--- src/rtl/lsu_ctrl.sv ---
// lsu_ctrl: RV32I load/store controller in front of a byte-addressed,
// word-wide data memory. One request in flight at a time. Every memory
// access is word aligned; SB/SH become read-modify-write. Loads are
// lane-selected and sign/zero extended. Illegal or misaligned requests
// complete with an error response and never touch memory.
module lsu_ctrl #(
  parameter int noal = 8
) (
  input  logic            clk,
  input  logic            rst_n,
  input  logic            req_valid,
  output logic            req_ready,
  input  logic            req_we,
  input  logic [2:0]      req_funct3,
  input  logic [noal-1:0] req_addr,
  input  logic [31:0]     req_wdata,
  output logic            resp_valid,
  output logic [31:0]     resp_rdata,
  output logic            resp_err,
  output logic            mem_read,
  output logic            mem_write,
  output logic [noal-1:0] mem_addr,
  output logic [31:0]     mem_wdata,
  input  logic [31:0]     mem_rdata
);

  typedef enum logic [1:0] {
    IDLE  = 2'd0,
    READ  = 2'd1,
    WRITE = 2'd2,
    RESP  = 2'd3
  } state_t;

  localparam logic [2:0] F3_B  = 3'b000;
  localparam logic [2:0] F3_H  = 3'b001;
  localparam logic [2:0] F3_W  = 3'b010;
  localparam logic [2:0] F3_BU = 3'b100;
  localparam logic [2:0] F3_HU = 3'b101;

  state_t state;
  state_t state_d;

  // Request fields held for the life of the operation.
  logic        we_q;
  logic        we_d;
  logic [2:0]  funct3_q;
  logic [2:0]  funct3_d;
  logic [1:0]  lane_q;
  logic [1:0]  lane_d;
  logic [31:0] wdata_q;
  logic [31:0] wdata_d;

  // Next values of the registered outputs.
  logic            resp_valid_d;
  logic [31:0]     resp_rdata_d;
  logic            resp_err_d;
  logic            mem_read_d;
  logic            mem_write_d;
  logic [noal-1:0] mem_addr_d;
  logic [31:0]     mem_wdata_d;

  // True when the request cannot be performed: unknown width code, a store
  // using an unsigned-load code, or an access not naturally aligned.
  function automatic logic access_error(input logic       we,
                                        input logic [2:0] f3,
                                        input logic [1:0] lane);
    logic err;
    case (f3)
      F3_B:         err = 1'b0;
      F3_H:         err = lane[0];
      F3_W:         err = (lane != 2'b00);
      F3_BU:        err = we;
      F3_HU:        err = we | lane[0];
      default:      err = 1'b1;
    endcase
    return err;
  endfunction

  // Pick the addressed byte/half out of the memory word and extend it.
  function automatic logic [31:0] load_extend(input logic [2:0]  f3,
                                              input logic [1:0]  lane,
                                              input logic [31:0] word);
    logic [7:0]  b_sel;
    logic [15:0] h_sel;
    logic [31:0] res;
    case (lane)
      2'd0:    b_sel = word[7:0];
      2'd1:    b_sel = word[15:8];
      2'd2:    b_sel = word[23:16];
      default: b_sel = word[31:24];
    endcase
    h_sel = lane[1] ? word[31:16] : word[15:0];
    case (f3)
      F3_B:    res = {{24{b_sel[7]}}, b_sel};
      F3_BU:   res = {24'h0, b_sel};
      F3_H:    res = {{16{h_sel[15]}}, h_sel};
      F3_HU:   res = {16'h0, h_sel};
      default: res = word;
    endcase
    return res;
  endfunction

  // Overlay the store byte/half onto the word read back from memory.
  function automatic logic [31:0] store_merge(input logic [2:0]  f3,
                                              input logic [1:0]  lane,
                                              input logic [31:0] word,
                                              input logic [31:0] wdata);
    logic [31:0] res;
    res = word;
    if (f3 == F3_B) begin
      case (lane)
        2'd0:    res[7:0]   = wdata[7:0];
        2'd1:    res[15:8]  = wdata[7:0];
        2'd2:    res[23:16] = wdata[7:0];
        default: res[31:24] = wdata[7:0];
      endcase
    end else if (lane[1]) begin
      res[31:16] = wdata[15:0];
    end else begin
      res[15:0] = wdata[15:0];
    end
    return res;
  endfunction

  // Only IDLE takes new work, so a request is accepted when it is valid in IDLE.
  assign req_ready = (state == IDLE);

  // Next-state and next-output decode for the whole operation sequence.
  always_comb begin
    // NOTE: every signal written here gets a default first so that no path
    // leaves one unassigned, which would otherwise infer a latch.
    state_d      = state;
    we_d         = we_q;
    funct3_d     = funct3_q;
    lane_d       = lane_q;
    wdata_d      = wdata_q;
    resp_valid_d = 1'b0;
    resp_rdata_d = 32'h0;
    resp_err_d   = 1'b0;
    mem_read_d   = 1'b0;
    mem_write_d  = 1'b0;
    mem_addr_d   = mem_addr;
    mem_wdata_d  = mem_wdata;

    case (state)
      IDLE: begin
        if (req_valid) begin
          we_d       = req_we;
          funct3_d   = req_funct3;
          lane_d     = req_addr[1:0];
          wdata_d    = req_wdata;
          mem_addr_d = {req_addr[noal-1:2], 2'b00};
          if (access_error(req_we, req_funct3, req_addr[1:0])) begin
            state_d      = RESP;
            resp_valid_d = 1'b1;
            resp_err_d   = 1'b1;
          end else if (req_we && (req_funct3 == F3_W)) begin
            // Full-word store needs no read-back.
            state_d     = WRITE;
            mem_write_d = 1'b1;
            mem_wdata_d = req_wdata;
          end else begin
            // Loads, and the read half of SB/SH.
            state_d    = READ;
            mem_read_d = 1'b1;
          end
        end
      end

      READ: begin
        if (!we_q) begin
          state_d      = RESP;
          resp_valid_d = 1'b1;
          resp_rdata_d = load_extend(funct3_q, lane_q, mem_rdata);
        end else begin
          state_d     = WRITE;
          mem_write_d = 1'b1;
          mem_wdata_d = store_merge(funct3_q, lane_q, mem_rdata, wdata_q);
        end
      end

      WRITE: begin
        state_d      = RESP;
        resp_valid_d = 1'b1;
      end

      default: begin
        state_d = IDLE;
      end
    endcase
  end

  // FSM state register.
  always_ff @(posedge clk) begin
    // NOTE: sequential state uses non-blocking assignments so every register
    // samples the pre-edge values regardless of statement order.
    if (!rst_n) begin
      state <= IDLE;
    end else begin
      state <= state_d;
    end
  end

  // Captured request fields and registered outputs.
  always_ff @(posedge clk) begin
    if (!rst_n) begin
      we_q       <= 1'b0;
      funct3_q   <= 3'b000;
      lane_q     <= 2'b00;
      wdata_q    <= 32'h0;
      resp_valid <= 1'b0;
      resp_rdata <= 32'h0;
      resp_err   <= 1'b0;
      mem_read   <= 1'b0;
      mem_write  <= 1'b0;
      mem_addr   <= '0;
      mem_wdata  <= 32'h0;
    end else begin
      we_q       <= we_d;
      funct3_q   <= funct3_d;
      lane_q     <= lane_d;
      wdata_q    <= wdata_d;
      resp_valid <= resp_valid_d;
      resp_rdata <= resp_rdata_d;
      resp_err   <= resp_err_d;
      mem_read   <= mem_read_d;
      mem_write  <= mem_write_d;
      mem_addr   <= mem_addr_d;
      mem_wdata  <= mem_wdata_d;
    end
  end

endmodule

--- config.mk ---
export PLATFORM = asap7
export DESIGN_NAME = lsu_ctrl
export DESIGN_NICKNAME = d
export VERILOG_FILES = /design/src/rtl/lsu_ctrl.sv
export SDC_FILE = /design/constraint.sdc
export NUM_CORES = 1
export LEC_CHECK = 0
export BUFFER_PORTS_ARGS = -buffer_cell BUFx2_ASAP7_75t_R
export CORE_MARGIN = 0.5
export CORE_UTILIZATION = 55
export CORNER = TC
export CTS_CLUSTER_SIZE = 14
export DETAILED_ROUTE_END_ITERATION = 12
export GPL_TIMING_DRIVEN = 0
export PLACE_DENSITY = 0.91
export SKIP_LAST_GASP = 1
export SLEW_MARGIN = 20
export SYNTH_ARGS = -nofsm -noshare
export SYNTH_HDL_FRONTEND = slang
export SYNTH_SLANG_ARGS = --single-unit
--- constraint.sdc ---
# times in ps, capacitances in fF
create_clock -name clk -period 285 [get_ports clk]
set_input_delay 57 -clock clk [delete_from_list [all_inputs] [get_ports clk]]
set_output_delay 57 -clock clk [all_outputs]
set_load 1 [all_outputs]
==> results.md, run 1 <==
* Row count at 44
* Clk slew on worst S/H paths at 27 ps
* Yosys warns at 1
* Core Area at 143.1 um2
* Drt wl/cell at 2.240 um
* CP max FO at 10
* Min-delay worst type: input port to register
* Register area at 28.61 um2
* IO Count at 156
* Fmax at 3.561 GHz
* Total Routed Length at 2047 um
* Final Hold Fails at 0
* Count of different cell masters after synthesis at 29
* Final setup fails at 0
* H-tree Lvls at 3
* Status: completed
* Startpoint types: register
* Fin nets at 901
* Yosys top cell by area: DFFHQNx1
* Largest cells by area after synthesis: DFFHQNx1, OA211x2, OA21x2, AND2x2, NAND2x1
* Synth Register Bits at 98
* First-pass GRT wire length at 3053 um
* Period utilisation layout at 98.52%
* DP HPWL at 1601 um
* Area of the multi-input gates at 43.86 um2
* FFs w/ async S/R, synth at 0%
* Primary FF master, synth: DFFHQNx1
* Die height at 13.11 um
* Ant. Diodes at 0
* Worst Path Arrival at 334 ps
* Total power at 1.058 mW
* Final count of pins violating max slew at 0
* Worst setup margin at 4.209 ps
* Post-route antenna net violation count at 0
* Clk Tree Root Cell: BUFx4
* Clock Latency Late Sink at 68 ps
* DRT iter0 DRCs at 161
* Layout cell share with drive strength beyond 1 at 54.60%
* Slew margin rel. at 78.40%
* Pin count of the biggest net entering global routing at 15
* CTS Hold Bufs at 0
* RePlAce Congestion at 0.6884
* Most frequent cell after synthesis: DFFHQNx1
* Leakage power at 90.53 nW
* Fill count at 714
* CTS Buffer Depth at 2
* Pre-CTS WS at -38.19 ps
* Number of remaining DRC errors at 0
* Crit path time final at 280.8 ps
* Total congestion overflow at 0
* Final Cell Area at 97.47 um2
* Die width at 13.11 um
* Vias in the first global route at 6445
* Max-cap violations at 0
* Synthesized area per cell at 0.1242 um2
* Starting Density at 56.36%
* Num CTS Buffers at 9
* Post-DP Area at 94.32 um2
* VDD IR max at 3.610 mV
* Drt pass-1 iters at 4
* Area grow syn2layout at 20.89%
* Die Area at 171.8 um2
* Worst Tran Pin Value at 69.13 ps
* PortBufs at 152
* CP endpoint kind: register
* Critical path class: register to register
* Seq/Total Area, Yosys at 35.44%
* Top post-synthesis cells by count: DFFHQNx1, INVx1, OA211x2
* Power density cells at 10860 mW/mm2
* WHS at 18.39 ps
* Cells after Synth at 649
* Vias per inst at 7.752
* Routed via count at 7085
* GRT Overall Usage at 14.55%
* CTS Sinks at 98
* Clock Skew at 4.194 ps
* Synth top area share at 35.44%
* TritonCTS clock tree: built
* Req. time, crit path at 338 ps
* Synthesized cell area at 80.63 um2
==> logic make-up (layout without fill, tap and decap cells) <==
group | count (synthesis) | in the layout | share of synthesized area, %
AO/OA/AOI/OAI | 248 | 248 | 37.49
AND/OR/NAND/NOR | 151 | 151 | 16.67
buffers and inverters | 151 | 327 | 10.34
flip-flops | 98 | 98 | 35.44
other | 1 | 2 | 0.05425
==> worst max-delay path, stage by stage (launching register included) <==
cell and delay (ps):
DFFHQNx2 78, BUFx6f 31, BUFx3 30, OA211x2 36, OR3x1 33, OA211x2 40
AOI211x1 16
==> worst paths after layout <==
check / start / endpoint / slack, ps / depth (start not counted)
max: lane_q[1]$_SDFFE_PN0P_ / mem_wdata[29]$_SDFFE_PN0P_ / 4 / 6
min: req_addr[2] / mem_addr[2]$_SDFFE_PN0P_ / 18 / 2
max reg2reg: lane_q[1]$_SDFFE_PN0P_ / mem_wdata[29]$_SDFFE_PN0P_ / 4 / 6
min reg2reg: mem_wdata[31]$_SDFFE_PN0P_ / mem_wdata[31]$_SDFFE_PN0P_ / 58 / 1
==> per-layer routing <==
layer  wire length [um]  vias to the layer above  track usage, %
M1                    -                     2613               -
M2                  634                     3597           31.20
M3                  984                      725           29.80
M4                  323                      146           4.607
M5                  100                        4           5.056
M6                    4                        0               0
M7                    0                        -               0
==> per-stage QoR <==
stage	TNS, ps	utilization [%]	instances
final	0	68.13	914
after global routing	-0.8748	68.13	914
after CTS	0	67.62	909
after detailed placement	-816.5	65.93	890
after global placement	-692.2	65.93	890
after floorplan	0	-	650
==> where the power goes <==
part	switching [mW]	internal (mW)
registers	0.0203	0.448
clock network	0.130	0.110
logic	0.177	0.173
==> state kept, by name (all words and copies together), names as in the netlist <==
register	flops
mem_write	1
lane_q	2
mem_addr	6
mem_read	1
we_q	1
resp_rdata	32
resp_valid	1
wdata_q	16
funct3_q	3
mem_wdata	32
resp_err	1
state	2
==> cell usage in the layout, fill, tap and decap left out, drive strengths merged, types with 3 or more instances in the layout <==
cell    instances
BUF           230
DFFHQN         98
INV            97
OA211          94
AND2           53
OA21           50
NAND2          49
AO21           25
OR3            17
AO221          17
NOR2           16
OAI21          16
AO22           13
AOI211          8
OA31            8
AOI221          7
AO32            6
OR2             5
AND3            4
OR4             3
==> layout make-up <==
cell class	count	share of cell area [%]
Buffer	55	4.622
Inverter	96	4.323
Tie cell	2	0.08975
Clock buffer	14	1.735
Sequential cell	98	29.35
Clock inverter	1	0.07479
Tap cell	88	2.633
Timing Repair Buffer	161	12.18
Multi-Input combinational cell	399	45.00
==> repair_timing <==
item,4_1_cts,5_1_grt
gates resized for setup,8,13
setup buffers,4,5
endpoints found under the setup margin,31,37
pin swaps,1,2
endpoints found under the hold margin,0,0
No activity file was read; power rests on OpenSTA's default activity.
==> run 2, diff against run 1 <==
- ABC_AREA: default -> 1
- ABC_CLOCK_PERIOD_IN_PS: default -> 285
- CORE_UTILIZATION: 55 -> 57
==> run 2 against run 1 <==
  * Non-clock buffer count grew 16
  * Sequential power increased by 8.3%
  * Fmax up 2.0%
  * Synthesized cell count increased by 38%
  * Global-route usage fell by 0.63 points
  * Clock-buffer cell count fell by 1
  * Clock skew up 1.8 ps
  * Final cell count grew 27%
  * Critical path type unchanged
==> results.md, run 2 <==
* VDD IR max at 5.967 mV (+65%)
* Die height at 14.51 um (+11%)
* Min-delay worst type: input port to register
* Vias per inst at 6.933 (-11%)
* Count of different cell masters after synthesis at 31 (+6.9%)
* Ant. Diodes at 0 (unchanged)
* Period utilisation layout at 96.59% (-1.9 points)
* RSZ-0062 raised after global routing: false
* IO Count at 156 (unchanged)
* Crit path time final at 275.3 ps (-5.499 ps)
* Final setup fails at 0 (unchanged)
* CTS Buffer Depth at 2 (unchanged)
* Pin count of the biggest net entering global routing at 18 (+3)
* Cells after DPL at 1143 (+28%)
* CP endpoint kind: register
* DP HPWL at 1899 um (+19%)
* Synthesized area per cell at 0.1165 um2 (-6.2%)
* Combinational Power Share at 48.3% (+15 points)
* Layout cell share with drive strength beyond 1 at 35.24% (-19 points)
* Max-cap violations at 0 (unchanged)
* Final Hold Fails at 0 (unchanged)
* Core Area at 177.9 um2 (+24%)
* GRT Overall Usage at 13.92% (-0.63 points)
* Num CTS Buffers at 9 (unchanged)
* Synthesized cell area at 104.1 um2 (+29%)
* CP max FO at 10 (unchanged)
* Critical path class: register to register
* Worst Path Arrival at 329 ps (-5 ps)
* Worst Tran Pin Value at 82.92 ps (+13.79 ps)
* Total congestion overflow at 0 (unchanged)
* Commonest cells after routing, fill and taps aside: BUFx2, NAND2x1, OAI21x1
* Primary FF master, synth: DFFHQNx1
* Post-route antenna net violation count at 0 (unchanged)
* Status: completed
* Clock Skew at 5.994 ps (+1.800 ps)
* Pre-CTS WS at 5.204 ps (+43.39 ps)
* Area of the multi-input gates at 62.56 um2 (+43%)
* Starting Density at 58.49% (+2.1 points)
* Hold Path Depth at 2 (unchanged)
* R2R depth at 7 (+1)
* Yosys top cell by area: DFFHQNx1
* Worst setup margin at 9.708 ps (+5.499 ps)
* FFs w/ async S/R, synth at 0% (unchanged)
* Final count of pins violating max slew at 0 (unchanged)
* R2R setup slack at 10 ps (+5 ps)
* Startpoint types: register
* Synth top area share at 27.46% (-8.0 points)
* WHS at 5.502 ps (-12.89 ps)
* First-pass GRT wire length at 3679 um (+21%)
* PortBufs at 151 (-0.66%)
* Core Util, Final at 68.02% (-0.11 points)
* Clk slew on worst S/H paths at 33 ps (+5 ps)
* Fin nets at 1141 (+27%)
* Leading cell type in the layout, fill and taps excluded: BUFx2
* Clock Latency Late Sink at 69 ps (about the same)
* Largest cells by area after synthesis: DFFHQNx1, OAI21x1, NAND2x1, AOI21x1, OA21x2
* H-tree Lvls at 3 (unchanged)
* DRT iter0 DRCs at 182 (+13%)
* CTS Sinks at 98 (unchanged)
* CTS Hold Bufs at 0 (unchanged)
* Top flop regs: mem_wdata x32, resp_rdata x32, wdata_q x16
* Req. time, crit path at 339 ps (about the same)
* Register area at 28.59 um2 (about the same)
* Switching share of power at 40.65% (+9.7 points)
* Die width at 14.51 um (+11%)
* Seq/Total Area, Yosys at 27.46% (-8.0 points)
* Yosys warns at 1 (unchanged)
* Drt pass-1 iters at 4 (unchanged)
* Slew margin rel. at 74.09% (-4.3 points)
* Cells after Synth at 893 (+38%)
* Top post-synthesis cells by count: NAND2x1, OAI21x1, INVx1
* Area grow syn2layout at 16.28%
* Die Area at 210.6 um2 (+23%)
* Synth Register Bits at 98 (unchanged)
* Fin cells at 1165 (+27%)
* Vias in the first global route at 7570 (+17%)
* Number of remaining DRC errors at 0 (unchanged)
* Pint at 910.5 uW (+25%)
* TritonCTS clock tree: built
* Sw Pwr at 623.7 uW (+91%)
* Row count at 49 (+11%)
* Clock network power share at 18.7% (-4.0 points)
* Seq pwr share at 33.0% (-11 points)
* Power density cells at 12680 mW/mm2 (+17%)
* Drt wl/cell at 2.050 um (-8.5%)
* Leakage power at 102.8 nW (+14%)
* Fill count at 937 (+31%)
* Fmax at 3.633 GHz (+2.0%)
* Routed via count at 8077 (+14%)
* Post-route setup TNS at 0 ps (unchanged)
* RePlAce Congestion at 0.6077 (-12%)
* Total Routed Length at 2388 um (+17%)
* Clk Tree Root Cell: BUFx4
run 2: changes by cell type in the layout (fill, tap and decap cells not counted), sizes merged, moves of 15 or more:
cell,previous run,this run
AOI21,0,75
NAND2,49,142
BUF,230,245
OAI21,16,140
AO221,17,0
NAND3,1,27
OA211,94,0
OR3,17,1
NOR2,16,44
AOI22,0,15
INV,97,145
run 2: power groups by stage:
stage | Clock [mW] | Sequential [mW] | Combinational, mW
3_3_place_gp | 0 | 0.524 | 0.720
4_1_cts | 0.288 | 0.507 | 0.729
2_1_floorplan | 0 | 0.522 | 0.597
6_report | 0.287 | 0.507 | 0.741
5_1_grt | 0.298 | 0.509 | 0.770
3_5_place_dp | 0 | 0.526 | 0.727
run 2: stage by stage:
step / power (mW) / instance area [um2]
6_report: 1.534 / 121.0
2_1_floorplan: 1.119 / 104.1
3_3_place_gp: 1.245 / 118.0
3_5_place_dp: 1.252 / 118.0
5_1_grt: 1.577 / 121.0
4_1_cts: 1.525 / 120.4
run 2: repair_timing:
| item | in CTS | in global routing |
|---|---|---|
| pin swaps | 1 | 2 |
| setup buffers | 0 | 6 |
| endpoints found under the hold margin | 0 | 0 |
| endpoints found under the setup margin | 1 | 36 |
| gates resized for setup | 0 | 3 |
run 2: path summary, 6_finish.rpt:
path,from,to
max reg2reg,funct3_q[0]$_SDFFE_PN0P_,resp_rdata[20]$_SDFF_PP0_
max,funct3_q[0]$_SDFFE_PN0P_,resp_rdata[20]$_SDFF_PP0_
min reg2reg,mem_wdata[13]$_SDFFE_PN0P_,mem_wdata[13]$_SDFFE_PN0P_
min,req_addr[5],mem_addr[5]$_SDFFE_PN0P_
run 2: worst max-delay path, cell delays in order, from the launching register on:
cell,delay (ps)
DFFHQNx2,79
INVx1,31
NAND2x2,22
AO21x1,30
NOR2x1,14
AOI21x1,29
BUFx6f,37
AOI21x1,14
run 2: area by class of cell:
type / instances / area share (%)
Buffer: 75 / 5.338
Clock buffer: 13 / 1.554
Clock inverter: 3 / 0.4820
Inverter: 143 / 5.326
Multi-Input combinational cell: 576 / 51.71
Sequential cell: 98 / 23.63
Tap cell: 98 / 2.362
Tie cell: 2 / 0.07230
Timing Repair Buffer: 157 / 9.531
run 2: kinds of logic (layout without fill, tap and decap cells):
group           after synthesis  in the layout  synth area share (%)
simple gates                257            257                 25.12
buf+inv                     218            391                 12.37
other cells                   1              2               0.04203
flops                        98             98                 27.46
compound gates              319            319                 35.00
run 2: layer usage:
layer  vias to the layer above  routed length (um)  GRT usage, %
M1                        3174                   -             -
M2                        4188                 788         31.29
M3                         612                1176         28.24
M4                          99                 339         4.531
M5                           4                  77         3.515
M6                           0                   6             0
M7                           -                   0             0
==> run 3, diff against run 2 <==
- CELL_PAD_IN_SITES_DETAIL_PLACEMENT: default -> 0
- CELL_PAD_IN_SITES_GLOBAL_PLACEMENT: default -> 1
- CORE_UTILIZATION: 57 -> 44
==> run 3 against run 2 <==
  * Total power fell by 0.22%
  * Final cell count is 0.94% higher
  * Fmax fell by 0.66%
  * Setup slack got worse by 1.8 ps
  * Core utilization decreased by 16 points
  * Clock power is essentially flat
  * Global-route usage down 2.5 points
  * Wire length grew 4.1%
==> results.md, run 3 (synthesis results as in run 2) <==
* Worst setup margin at 7.892 ps (-1.817 ps)
* Total Routed Length at 2486 um (+4.1%)
* CTS Sinks at 98 (unchanged)
* Num CTS Buffers at 9 (unchanged)
* Pin count of the biggest net entering global routing at 17 (-1)
* Slew margin rel. at 73.56% (-0.53 points)
* Routed via count at 7993 (-1.0%)
* PortBufs at 151 (unchanged)
* Die Area at 268.2 um2 (+27%)
* TritonCTS clock tree: built
* Clock Latency Late Sink at 69 ps (about the same)
* Min-delay worst type: input port to register
* Cells after DPL at 1157 (+1.2%)
* Vias in the first global route at 7440 (-1.7%)
* Peak per-stage delay on the critical path at 67 ps (-12 ps)
* Buf/Inv on CP at 4 (+2)
* CTS Buffer Depth at 2 (unchanged)
* Max-cap violations at 0 (unchanged)
* Crit path time final at 277.1 ps (+1.817 ps)
* Worst Tran Pin Value at 84.61 ps (+1.683 ps)
* GRT Overall Usage at 11.47% (-2.5 points)
* Number of remaining DRC errors at 0 (unchanged)
* Area grow syn2layout at 16.39% (about the same)
* Worst Path Arrival at 333 ps (+4 ps)
* Starting Density at 44.88% (-14 points)
* Post-route antenna net violation count at 0 (unchanged)
* Critical Path Slowest Stage Cell: DFFHQNx1
* Clock Skew at 5.088 ps (-0.9060 ps)
* Status: completed
* CTS Hold Bufs at 0 (unchanged)
* Leading cell type in the layout, fill and taps excluded: BUFx2
* Pre-CTS WS at 2.282 ps (-2.922 ps)
* Die width at 16.38 um (+13%)
* Top flop regs: mem_wdata x32, resp_rdata x32, wdata_q x16
* Drt pass-1 iters at 3 (-1)
* RSZ-0062 raised after global routing: true
* Leakage power at 102.4 nW (-0.45%)
* Final count of pins violating max slew at 0 (unchanged)
* Critical path's top delay family: buffers and inverters
* Critical path class: register to register
* Row count at 56 (+14%)
* First-pass GRT wire length at 3812 um (+3.6%)
* CP cell instances: INVx2 -> NAND2x2 -> INVx3 -> AO21x1 -> OAI21x1 -> BUFx6f -> BUFx6f -> AND2x4 -> NOR2x2
* Core Util, Final at 52.23% (-16 points)
* Power density cells at 12640 mW/mm2 (-0.32%)
* Post-route setup TNS at 0 ps (unchanged)
* Total congestion overflow at 0 (unchanged)
* Final setup fails at 0 (unchanged)
* Crit-path most repeated cell: BUFx6f
* DRT iter0 DRCs at 127 (-30%)
* RePlAce Congestion at 0.5931 (-2.4%)
* Vias per inst at 6.797 (-2.0%)
* Drt wl/cell at 2.114 um (+3.1%)
* Fmax at 3.609 GHz (-0.66%)
* Final Cell Area at 121.1 um2 (about the same)
* CP max FO at 10 (unchanged)
* Commonest cells after routing, fill and taps aside: BUFx2, NAND2x1, OAI21x1
* Fin cells at 1176 (+0.94%)
* Clk Tree Root Cell: BUFx4
* Final Hold Fails at 0 (unchanged)
* Post-DP Area at 118.4 um2 (+0.35%)
* Ant. Diodes at 0 (unchanged)
* Startpoint types: register
* CP endpoint kind: register
* Clk slew on worst S/H paths at 31 ps (-2 ps)
* DP HPWL at 2000 um (+5.3%)
* Req. time, crit path at 341 ps (+2 ps)
* Core Area at 231.9 um2 (+30%)
* Fin nets at 1138 (-0.26%)
* VDD IR max at 3.599 mV (-40%)
* IO Count at 156 (unchanged)
* Die height at 16.38 um (+13%)
* Period utilisation layout at 97.23% (+0.64 points)
* Layout cell share with drive strength beyond 1 at 35.06% (-0.18 points)
* H-tree Lvls at 3 (unchanged)
-- run 3: path summary, 6_finish.rpt --
check / slack (ps) / depth (start not counted) / startpoint / endpoint
setup / recovery: 8 / 9 / state[0]$_SDFFE_PN0P_ / mem_wdata[20]$_SDFFE_PN0P_
hold / removal: 6 / 2 / req_addr[6] / mem_addr[6]$_SDFFE_PN0P_
hold reg to reg: 68 / 2 / mem_wdata[7]$_SDFFE_PN0P_ / mem_wdata[7]$_SDFFE_PN0P_
setup reg to reg: 8 / 9 / state[0]$_SDFFE_PN0P_ / mem_wdata[20]$_SDFFE_PN0P_
-- run 3: per-stage QoR --
step | power [mW] | hold WS (ps)
floorplan | 1.119 | 63.69
global placement | 1.252 | 68.59
detailed placement | 1.255 | 68.56
CTS | 1.528 | 4.899
global route | 1.580 | 0.3176
finish | 1.531 | 6.067
-- run 3: layout make-up --
type	instances	area [um2]
fillers	1345	110.8
multi-input cells	576	62.56
flip-flops and latches	98	28.59
repair buffers	154	11.27
plain buffers	75	6.459
inverters	143	6.444
well taps	112	3.266
clock buffers	13	1.939
clock inverters	3	0.4957
tie cells	2	0.08748
-- run 3: report_power, final --
group / switching (mW) / internal [mW] / total, mW
Sequential: 0.0241 / 0.483 / 0.507
Clock: 0.147 / 0.140 / 0.286
Combinational: 0.448 / 0.289 / 0.738
-- run 3: worst register-to-register path: cells and delay by family, from the launching register on --
family	cells	stage delay, ps
flip-flops	1	67
AO/OA/AOI/OAI	2	42
buffers and inverters	4	101
AND/OR/NAND/NOR	3	56
-- run 3: repair_timing --
item                                    4_1_cts  5_1_grt
gates resized for setup                       0        3
setup buffers                                 0        3
endpoints found under the setup margin        1       39
pin swaps                                     1        1
-- run 3: metal layers --
metal	routed length [um]	share of wire [%]	global-route usage, %
M7	0	0	0
M6	0	0	0
M5	57	2.3	1.942
M4	266	11	2.868
M3	1207	49	23.07
M2	954	38	27.78
